`src/rtl/bcd_seg_display.sv`:
```
// Multiplexed 4-digit 7-segment driver: scans BCD digits with inter-digit blanking gaps.
// seg/an are registered (1 cycle after state); disp_reg loads on any bcd_valid strobe.
module bcd_seg_display #(
   parameter int SLOT_CYCLES = 100000,
   parameter int GAP_CYCLES  = 16
) (
   input  logic        clk,
   input  logic        rst_n,
   input  logic [15:0] bcd_in,
   input  logic        bcd_valid,
   input  logic        lz_en,
   output logic [6:0]  seg,
   output logic [3:0]  an,
   output logic        frame_done
);

   localparam int MAX_CYC = (SLOT_CYCLES > GAP_CYCLES) ? SLOT_CYCLES : GAP_CYCLES;
   localparam int CNT_W   = $clog2(MAX_CYC);
   localparam logic [CNT_W-1:0] SLOT_LAST = CNT_W'(SLOT_CYCLES - 1);
   localparam logic [CNT_W-1:0] GAP_LAST  = CNT_W'(GAP_CYCLES - 1);
   localparam logic [6:0] SEG_OFF = 7'b1111111;

   typedef enum logic {GAP, DRIVE} state_t;

   state_t           state_q, state_d;
   logic [1:0]       idx_q, idx_d;
   logic [CNT_W-1:0] cnt_q, cnt_d;
   logic [15:0]      disp_q, disp_d;
   logic [6:0]       seg_q, seg_d;
   logic [3:0]       an_q, an_d;
   logic             fd_q, fd_d;

   logic [3:0] cur_dig;
   logic [3:0] is_zero, zero_or_minus, blank;

   function automatic logic [6:0] seg_decode(input logic [3:0] d);
      case (d)
         4'h0:    seg_decode = 7'b1000000;
         4'h1:    seg_decode = 7'b1111001;
         4'h2:    seg_decode = 7'b0100100;
         4'h3:    seg_decode = 7'b0110000;
         4'h4:    seg_decode = 7'b0011001;
         4'h5:    seg_decode = 7'b0010010;
         4'h6:    seg_decode = 7'b0000010;
         4'h7:    seg_decode = 7'b1111000;
         4'h8:    seg_decode = 7'b0000000;
         4'h9:    seg_decode = 7'b0010000;
         4'hE:    seg_decode = 7'b0111111;
         default: seg_decode = SEG_OFF;
      endcase
   endfunction

   always_comb begin
      disp_d  = bcd_valid ? bcd_in : disp_q;
      state_d = state_q;
      idx_d   = idx_q;
      cnt_d   = cnt_q + 1'b1;
      fd_d    = 1'b0;
      if (state_q == GAP) begin
         if (cnt_q == GAP_LAST) begin
            state_d = DRIVE;
            cnt_d   = '0;
         end
      end else if (cnt_q == SLOT_LAST) begin
         state_d = GAP;
         cnt_d   = '0;
         idx_d   = idx_q + 2'd1;
         fd_d    = (idx_q == 2'd3);
      end

      for (int k = 0; k < 4; k++) begin
         is_zero[k]       = (disp_q[4*k +: 4] == 4'h0);
         zero_or_minus[k] = is_zero[k] || (disp_q[4*k +: 4] == 4'hE);
      end
      // A digit blanks only if everything above it is blank-zero or the minus sign.
      blank[3] = lz_en && is_zero[3];
      blank[2] = lz_en && is_zero[2] && zero_or_minus[3];
      blank[1] = lz_en && is_zero[1] && zero_or_minus[3] && zero_or_minus[2];
      blank[0] = 1'b0;

      case (idx_q)
         2'd0:    cur_dig = disp_q[3:0];
         2'd1:    cur_dig = disp_q[7:4];
         2'd2:    cur_dig = disp_q[11:8];
         default: cur_dig = disp_q[15:12];
      endcase

      if (state_q == GAP) begin
         an_d  = 4'b1111;
         seg_d = SEG_OFF;
      end else begin
         an_d         = 4'b1111;
         an_d[idx_q]  = 1'b0;
         seg_d        = blank[idx_q] ? SEG_OFF : seg_decode(cur_dig);
      end
   end

   always_ff @(posedge clk or negedge rst_n) begin
      if (!rst_n) begin
         state_q <= GAP;
         idx_q   <= 2'd0;
         cnt_q   <= '0;
         disp_q  <= 16'h0000;
         seg_q   <= SEG_OFF;
         an_q    <= 4'b1111;
         fd_q    <= 1'b0;
      end else begin
         state_q <= state_d;
         idx_q   <= idx_d;
         cnt_q   <= cnt_d;
         disp_q  <= disp_d;
         seg_q   <= seg_d;
         an_q    <= an_d;
         fd_q    <= fd_d;
      end
   end

   assign seg        = seg_q;
   assign an         = an_q;
   assign frame_done = fd_q;

endmodule

```
`config.mk`:
```
export PLATFORM = ihp-sg13g2
export DESIGN_NAME = bcd_seg_display
export DESIGN_NICKNAME = d
export VERILOG_FILES = /design/src/rtl/bcd_seg_display.sv
export SDC_FILE = /design/constraint.sdc
export NUM_CORES = 1
export LEC_CHECK = 0
export BUFFER_PORTS_ARGS = -buffer_cell sg13g2_buf_2
export CAP_MARGIN = 20
export CORE_MARGIN = 30
export CORE_UTILIZATION = 51
export DETAILED_ROUTE_END_ITERATION = 10
export PLACE_DENSITY = 0.78
export SKIP_CTS_REPAIR_TIMING = 1
export SYNTH_ARGS = -nofsm -noshare
export SYNTH_HDL_FRONTEND = slang
export SYNTH_SLANG_ARGS = --single-unit
```
`constraint.sdc`:
```
create_clock -name clk -period 1.3 [get_ports clk]
set_input_delay 0.13 -clock clk [delete_from_list [all_inputs] [get_ports clk]]
set_output_delay 0.13 -clock clk [all_outputs]
set_load 0.02 [all_outputs]
```
==> metrics.md, run 1 <==
| Metric | Value |
|---|---|
| Final worst path period share | `between 90% and 100%` |
| Reg clk slew, reported paths | `roughly 0.04 ns` |
| Die Y | `149 um` |
| # setup viols final | `0` |
| Global-route wire length before repair | `around 9500 um` |
| Syn Inst Count | `slightly below 200` |
| Iter 0 DRT Violations | `91` |
| FF+latch count, synth | `48` |
| Number of fillers in the final layout | `399` |
| Synth top area share | `58.2%` |
| Max-cap violations | `0` |
| Post-synthesis sequential area ratio | `slightly below 60%` |
| TritonCTS buffer count | `9` |
| Synth cell types | `29` |
| Top post-synthesis cells by count | `dfrbpq_1, inv_1, mux2_1` |
| Clock Latency Late Sink | `0.23 ns` |
| CTS Root Cell | `buf_4` |
| DR WL/cell | `23.6 um` |
| Fmax | `832 MHz` |
| CTS Sinks | `48` |
| Die area | `22200 um^2` |
| Peak VDD IR | `6.11 mV` |
| Num rows | `23` |
| Placeable core area | `~7700 um^2` |
| Yosys warning total | `1` |
| Layout cell share with drive strength beyond 1 | `18.3%` |
| Initial Util | `52.6%` |
| Vias in the first global route | `1619` |
| H-tree levels | `3` |
| Synth area leaders | `dfrbpq_1, mux2_1, xor2_1` |
| Total track usage | `roughly 3.9%` |
| Hold path startpoint | `bcd_in[12]` |
| Initial antenna violation count | `0` |
| Drt total wl | `6050 um` |
| Min Tclk post-route | `roughly 1.2 ns` |
| Synth area leader | `dfrbpq_1` |
| Worst Path Required | `1.41 ns` |
| Synth Net Count | `218` |
| Setup_tns | `0 ns` |
| Max-slew violations | `0` |
| Tap Count | `0` |
| Ys flop type | `dfrbpq_1` |
| RR Startpoint | `cnt_q[1]` |
| Crit. End Element | `flip-flop` |
| Dominant cell by count in the synthesized netlist | `dfrbpq_1` |
| CTS tree | `done` |
| Worst Path Class, Setup | `flip-flop to flip-flop` |
| Synthesized cell area | `4040 um^2` |
| Post-Route Skew | `0.00373 ns` |
| Status | `complete, no violations` |
| Placer congestion estimate | `just over 0.5` |
| Tot Pwr | `2.86 mW` |
| Pwr dens | `around 620 nW/um^2` |
| Worst slew pin tran | `0.284 ns` |
| Area Overhead vs Synth | `13.9%` |
| Max Buffers Root-to-Sink | `2` |
| Number of diodes | `0` |
| Slew Limit Headroom | `about nine tenths` |
| RSZ-0062 raised after global routing | `yes` |
| Largest net degree at the start of global routing | `9` |
| Max-fanout violation count | `0` |
| P_leak | `215 nW` |
| Port Buf Inserts | `31` |
| Worst Path Arrival | `~1.3 ns` |
| Final #Nets | `279` |
| Endpoints failing hold | `0` |
| # IOs | `32` |
| CP max FO | `6` |
| Vias per cell | `between 6 and 7` |
| 1st-pass router iterations | `4` |
| Via Count | `1549` |
| DRC | `0` |
| Hold crit path type | `input pin to flip-flop` |
| Critical path launch point | `cnt_q[1]` |
| Mean Syn Cell Area | `20.4 um^2` |
| Non-filler cells, final | `between 200 and 300` |
| Inst Count DP | `248` |
| DPL Wire Length | `slightly below 5000 um` |
| Routed Antenna Nets | `0` |
| GRT overflow | `0` |
| Crit start category | `flip-flop` |
| Die X | `between 100 and 150 um` |
final cells by class:
cell class              instances  area, um^2  share of cell area, %
inverters                      17        92.5                   2.01
clock buffers                   9         131                   2.84
flip-flops and latches         48        2350                   51.1
multi-input cells             126        1550                   33.7
repair buffers                 57         475                   10.3
cells by family (layout without fill, tap and decap cells):
logic type | after synthesis | count (layout) | synth area share [%]
AND/OR/NAND/NOR | 67 | 67 | 15.5
flip-flops | 48 | 48 | 58.2
XOR/XNOR | 20 | 20 | 7.18
AO/OA/AOI/OAI | 19 | 19 | 4.58
multiplexers | 20 | 20 | 11.0
buffers and inverters | 24 | 83 | 3.59
flip-flops by register name, indices dropped and copies added, names as in the netlist:
register,cells
an,4
cnt_q,17
disp_q,16
frame_done,1
idx_q,2
seg,7
state_q,1
worst paths after layout:
kind,to,cells after the start,slack [ns]
setup / recovery,cnt_q[15],5,0.1
hold / removal,disp_q[12],2,0.09
setup reg to reg,cnt_q[15],5,0.1
hold reg to reg,cnt_q[3],1,0.29
max in group asynchronous,disp_q[10],3,0.73
min in group asynchronous,cnt_q[0],1,0.14
metal layers:
layer	GRT usage, %	vias to the layer above	wire length (um)
Metal5	0	-	0
Metal2	9.20	674	2980
Metal1	-	841	-
Metal4	0.0205	0	136
Metal3	6.60	34	2940
per-stage QoR:
step / setup slack, ns / instance area, um^2 / hold WS, ns / utilization [%]
after floorplan: 0.0441 / 4040 / 0.227 / -
after global placement: 0.132 / 4460 / 0.278 / 58.1
after detailed placement: 0.0857 / 4460 / 0.280 / 58.1
after CTS: 0.0769 / 4590 / 0.0789 / 59.8
after global routing: -0.000604 / 4600 / 0.0674 / 59.9
final: 0.0979 / 4600 / 0.0899 / 59.9
worst max-delay path, cell delays in order (launching register included):
cell,delay (ns)
dfrbpq_1,0.23
nand4_1,0.21
or2_1,0.17
nor4_2,0.24
buf_1,0.18
nor2_1,0.06
cell usage in the layout (no fill, tap or decap), types with 4 or more instances in the layout:
| cell | synthesis | layout |
|---|---|---|
| xor2_1 | 12 | 12 |
| mux4_1 | 4 | 4 |
| nor3_1 | 7 | 6 |
| buf_2 | 1 | 34 |
| nand4_1 | 5 | 5 |
| a21oi_1 | 6 | 6 |
| buf_4 | 0 | 9 |
| nor2_1 | 10 | 10 |
| and3_1 | 4 | 4 |
| buf_1 | 6 | 23 |
| and2_1 | 5 | 5 |
| mux2_1 | 16 | 16 |
| dfrbpq_1 | 48 | 48 |
| inv_1 | 17 | 17 |
| nor4_1 | 5 | 5 |
| nand2_1 | 14 | 14 |
| o21ai_1 | 9 | 9 |
| nand3_1 | 4 | 4 |
| xnor2_1 | 8 | 8 |
report_power, final:
group | switching, mW | internal (mW)
registers | 0.0333 | 2.06
clock network | 0.278 | 0.254
logic | 0.114 | 0.120
total | 0.425 | 2.43
(Power assumes the default switching activity.)
==> run 2: changes to the inputs <==
ABC_AREA = 1   (was unset)
MAX_ROUTING_LAYER = Metal4   (was unset)
==> run 2 against run 1 <==
Via count grew 7.6%; first-iteration DRC count shrank 16%; flip-flop and latch count is the same; combinational power shrank 15%; critical path type unchanged; register-to-register slack lost 0.06 ns; largest power group unchanged; highest routed layer unchanged; sequential power is essentially flat; count of clock-buffer cells in the layout is the same; critical endpoint is now cnt_q[16]; worst setup slack lost 0.058 ns.
==> metrics.md, run 2 <==
| Metric | Value |
|---|---|
| Worst Path Required | `approximately 1.4 ns` |
| Number of fillers in the final layout | `between 400 and 500` |
| CTS Root Cell | `buf_4` |
| 1st-pass router iterations | `4` |
| Crit start category | `flip-flop` |
| CP delay by family, top | `simple AND/OR/NAND/NOR gates` |
| Reg with most FFs | `cnt_q` |
| FF+latch count, synth | `48` |
| DR WL/cell | `21.2 um` |
| Status | `complete, no violations` |
| Worst Path Arrival | `1.37 ns` |
| Ys flop type | `dfrbpq_1` |
| CP max-delay cell | `dfrbpq_2` |
| Design Area, Final | `about 4600 um^2` |
| Mean Syn Cell Area | `17.2 um^2` |
| Most frequent cells in the layout | `dfrbpq_1, inv_1, buf_2` |
| Non-filler cells, final | `slightly below 300` |
| Switching Share | `14.9%` |
| Dominant cell by count in the synthesized netlist | `dfrbpq_1` |
| Routed Antenna Nets | `0` |
| Top post-synthesis cells by count | `dfrbpq_1, inv_1, nor2_1` |
| Hold crit path type | `input pin to flip-flop` |
| Synth area leaders | `dfrbpq_1, inv_1, nor2_1` |
| Tap Count | `0` |
| Drt total wl | `roughly 6300 um` |
| Area Overhead vs Synth | `16.6%` |
| Worst path bufs/invs | `0` |
| Int Pwr | `roughly 2.4 mW` |
| Num rows | `23` |
| H-tree levels | `3` |
| CTS Sinks | `48` |
| Number of diodes | `0` |
| Vias in the first global route | `1747` |
| Clock power share | `19.0%` |
| Synthesized cell area | `roughly 4000 um^2` |
| Max incr delay on CP | `0.20 ns` |
| Reg clk slew, reported paths | `0.05 ns` |
| Pwr dens | `612 nW/um^2` |
| RSZ-0062 raised after global routing | `yes` |
| Max-slew violations | `0` |
| Register share of total power | `between 70% and 80%` |
| Global-route wire length before repair | `9600 um` |
| Initial Util | `52.0%` |
| Max Buffers Root-to-Sink | `2` |
| P_leak | `around 210 nW` |
| Endpoints failing hold | `0` |
| Synth top area share | `approximately three fifths` |
| Final worst path period share | `a little over nine tenths` |
| CP cell instances | `nand2_2, nor3_2, nand4_1, nor3_2, nand4_1, nor3_2, nand2_2, nand2_2, nor2b_2` |
| Slew Limit Headroom | `about nine tenths` |
| Peak VDD IR | `9.47 mV` |
| Syn Inst Count | `230` |
| Die X | `between 100 and 150 um` |
| Synth Net Count | `250` |
| NetSw | `0.420 mW` |
| Max-fanout violation count | `0` |
| Iter 0 DRT Violations | `76` |
| Crit. End Element | `flip-flop` |
| Max reg flops | `17` |
| Inst Count DP | `~280` |
| TritonCTS buffer count | `9` |
| Synth area leader | `dfrbpq_1` |
| # IOs | `32` |
| Initial antenna violation count | `0` |
| Comb power frac | `7.1%` |
| Total track usage | `between 5 and 6%` |
| Placer congestion estimate | `0.628` |
| Die area | `21900 um^2` |
| CP max FO | `3` |
| Clock Latency Late Sink | `around 0.23 ns` |
| # setup viols final | `0` |
| Yosys warning total | `1` |
| DRC | `0` |
| Placement-stage cell area | `4350 um^2` |
| Synth cell types | `23` |
| Worst slew pin tran | `0.229 ns` |
| Worst Path Class, Setup | `flip-flop to flip-flop` |
| Fmax | `794 MHz` |
| Vias per cell | `5.65` |
| DPL Wire Length | `4910 um` |
| Post-synthesis sequential area ratio | `between 50 and 60%` |
| Max-cap violations | `0` |
| Final #Nets | `between 300 and 400` |
| Largest net degree at the start of global routing | `9` |
| Port Buf Inserts | `31` |
| Die Y | `148 um` |
| Commonest non-fill, non-tap cell in the layout | `dfrbpq_1` |
| Via Count | `1667` |
| Post-Route Skew | `0.00564 ns` |
| Setup_tns | `0 ns` |
| Min Tclk post-route | `1.26 ns` |
| GRT overflow | `0` |
| Layout cell share with drive strength beyond 1 | `roughly 23%` |
| Placeable core area | `7600 um^2` |
| CTS tree | `done` |
==> run 2: cell count changes after synthesis, sizes merged, moves of 5 or more <==
cell and change:
inv +27, nor3 +6, mux2 -7, xor2 -10, nor2 +17, nand2 +9, o21ai +5
==> run 2: layer usage <==
layer / track usage (%) / vias to the layer above / routed length [um]
Metal4: 0.0623 / 0 / 135
Metal2: 9.11 / 726 / 3210
Metal3: 6.77 / 31 / 2910
Metal5: - / - / 0
Metal1: - / 910 / -
==> run 2: layout make-up <==
cell class | count | area [um^2] | area share [%]
Sequential cell | 48 | 2360 | 51.2
Multi-Input combinational cell | 135 | 1380 | 29.9
Timing Repair Buffer | 59 | 497 | 10.8
Inverter | 44 | 245 | 5.32
Clock buffer | 9 | 131 | 2.84
==> run 2: per-stage QoR <==
step                worst slack [ns]  hold WS (ns)  util, %  power (mW)
global placement              0.0247         0.267     57.3        2.30
global route                 -0.0883        0.0509     60.7        2.91
CTS                          -0.0298        0.0545     59.0        2.84
floorplan                    -0.0465         0.226        -        2.21
finish                        0.0402        0.0624     60.7        2.82
detailed placement           -0.0225         0.273     57.3        2.31
==> run 2: cells by family (layout without fill, tap and decap cells) <==
| group | Yosys count | count (layout) | share of synthesized area (%) |
|---|---|---|---|
| muxes | 9 | 9 | 4.13 |
| AOI/OAI and AO/OA | 29 | 29 | 7.21 |
| DFF | 48 | 48 | 59.5 |
| xor gates and xnor gates | 8 | 8 | 2.94 |
| and+or+nand+nor | 89 | 89 | 19.6 |
| buffers and inverters | 47 | 112 | 6.61 |
==> run 2: power groups by stage <==
stage | clock (mW) | combinational (mW) | sequential (mW)
3_5_place_dp | 0 | 0.200 | 2.11
4_1_cts | 0.553 | 0.200 | 2.08
3_3_place_gp | 0 | 0.195 | 2.11
2_1_floorplan | 0 | 0.112 | 2.10
5_1_grt | 0.599 | 0.222 | 2.09
6_report | 0.537 | 0.200 | 2.08
==> run 2: worst paths after layout <==
check                            from         end  slack, ns  cells after the start
max                          cnt_q[0]   cnt_q[16]       0.04                      9
min                        bcd_in[13]  disp_q[13]       0.06                      3
max reg2reg                  cnt_q[0]   cnt_q[16]       0.04                      9
min reg2reg                  cnt_q[0]    cnt_q[0]       0.26                      1
max in group asynchronous       rst_n      seg[2]       0.76                      3
min in group asynchronous       rst_n   cnt_q[12]       0.11                      1
==> run 2: worst min-delay path, delay by kind of cell <==
kind | cells | cell delay (ns)
AOI/OAI and AO/OA | 1 | 0.04
and+or+nand+nor | 1 | 0.03
buffers and inverters | 1 | 0.06
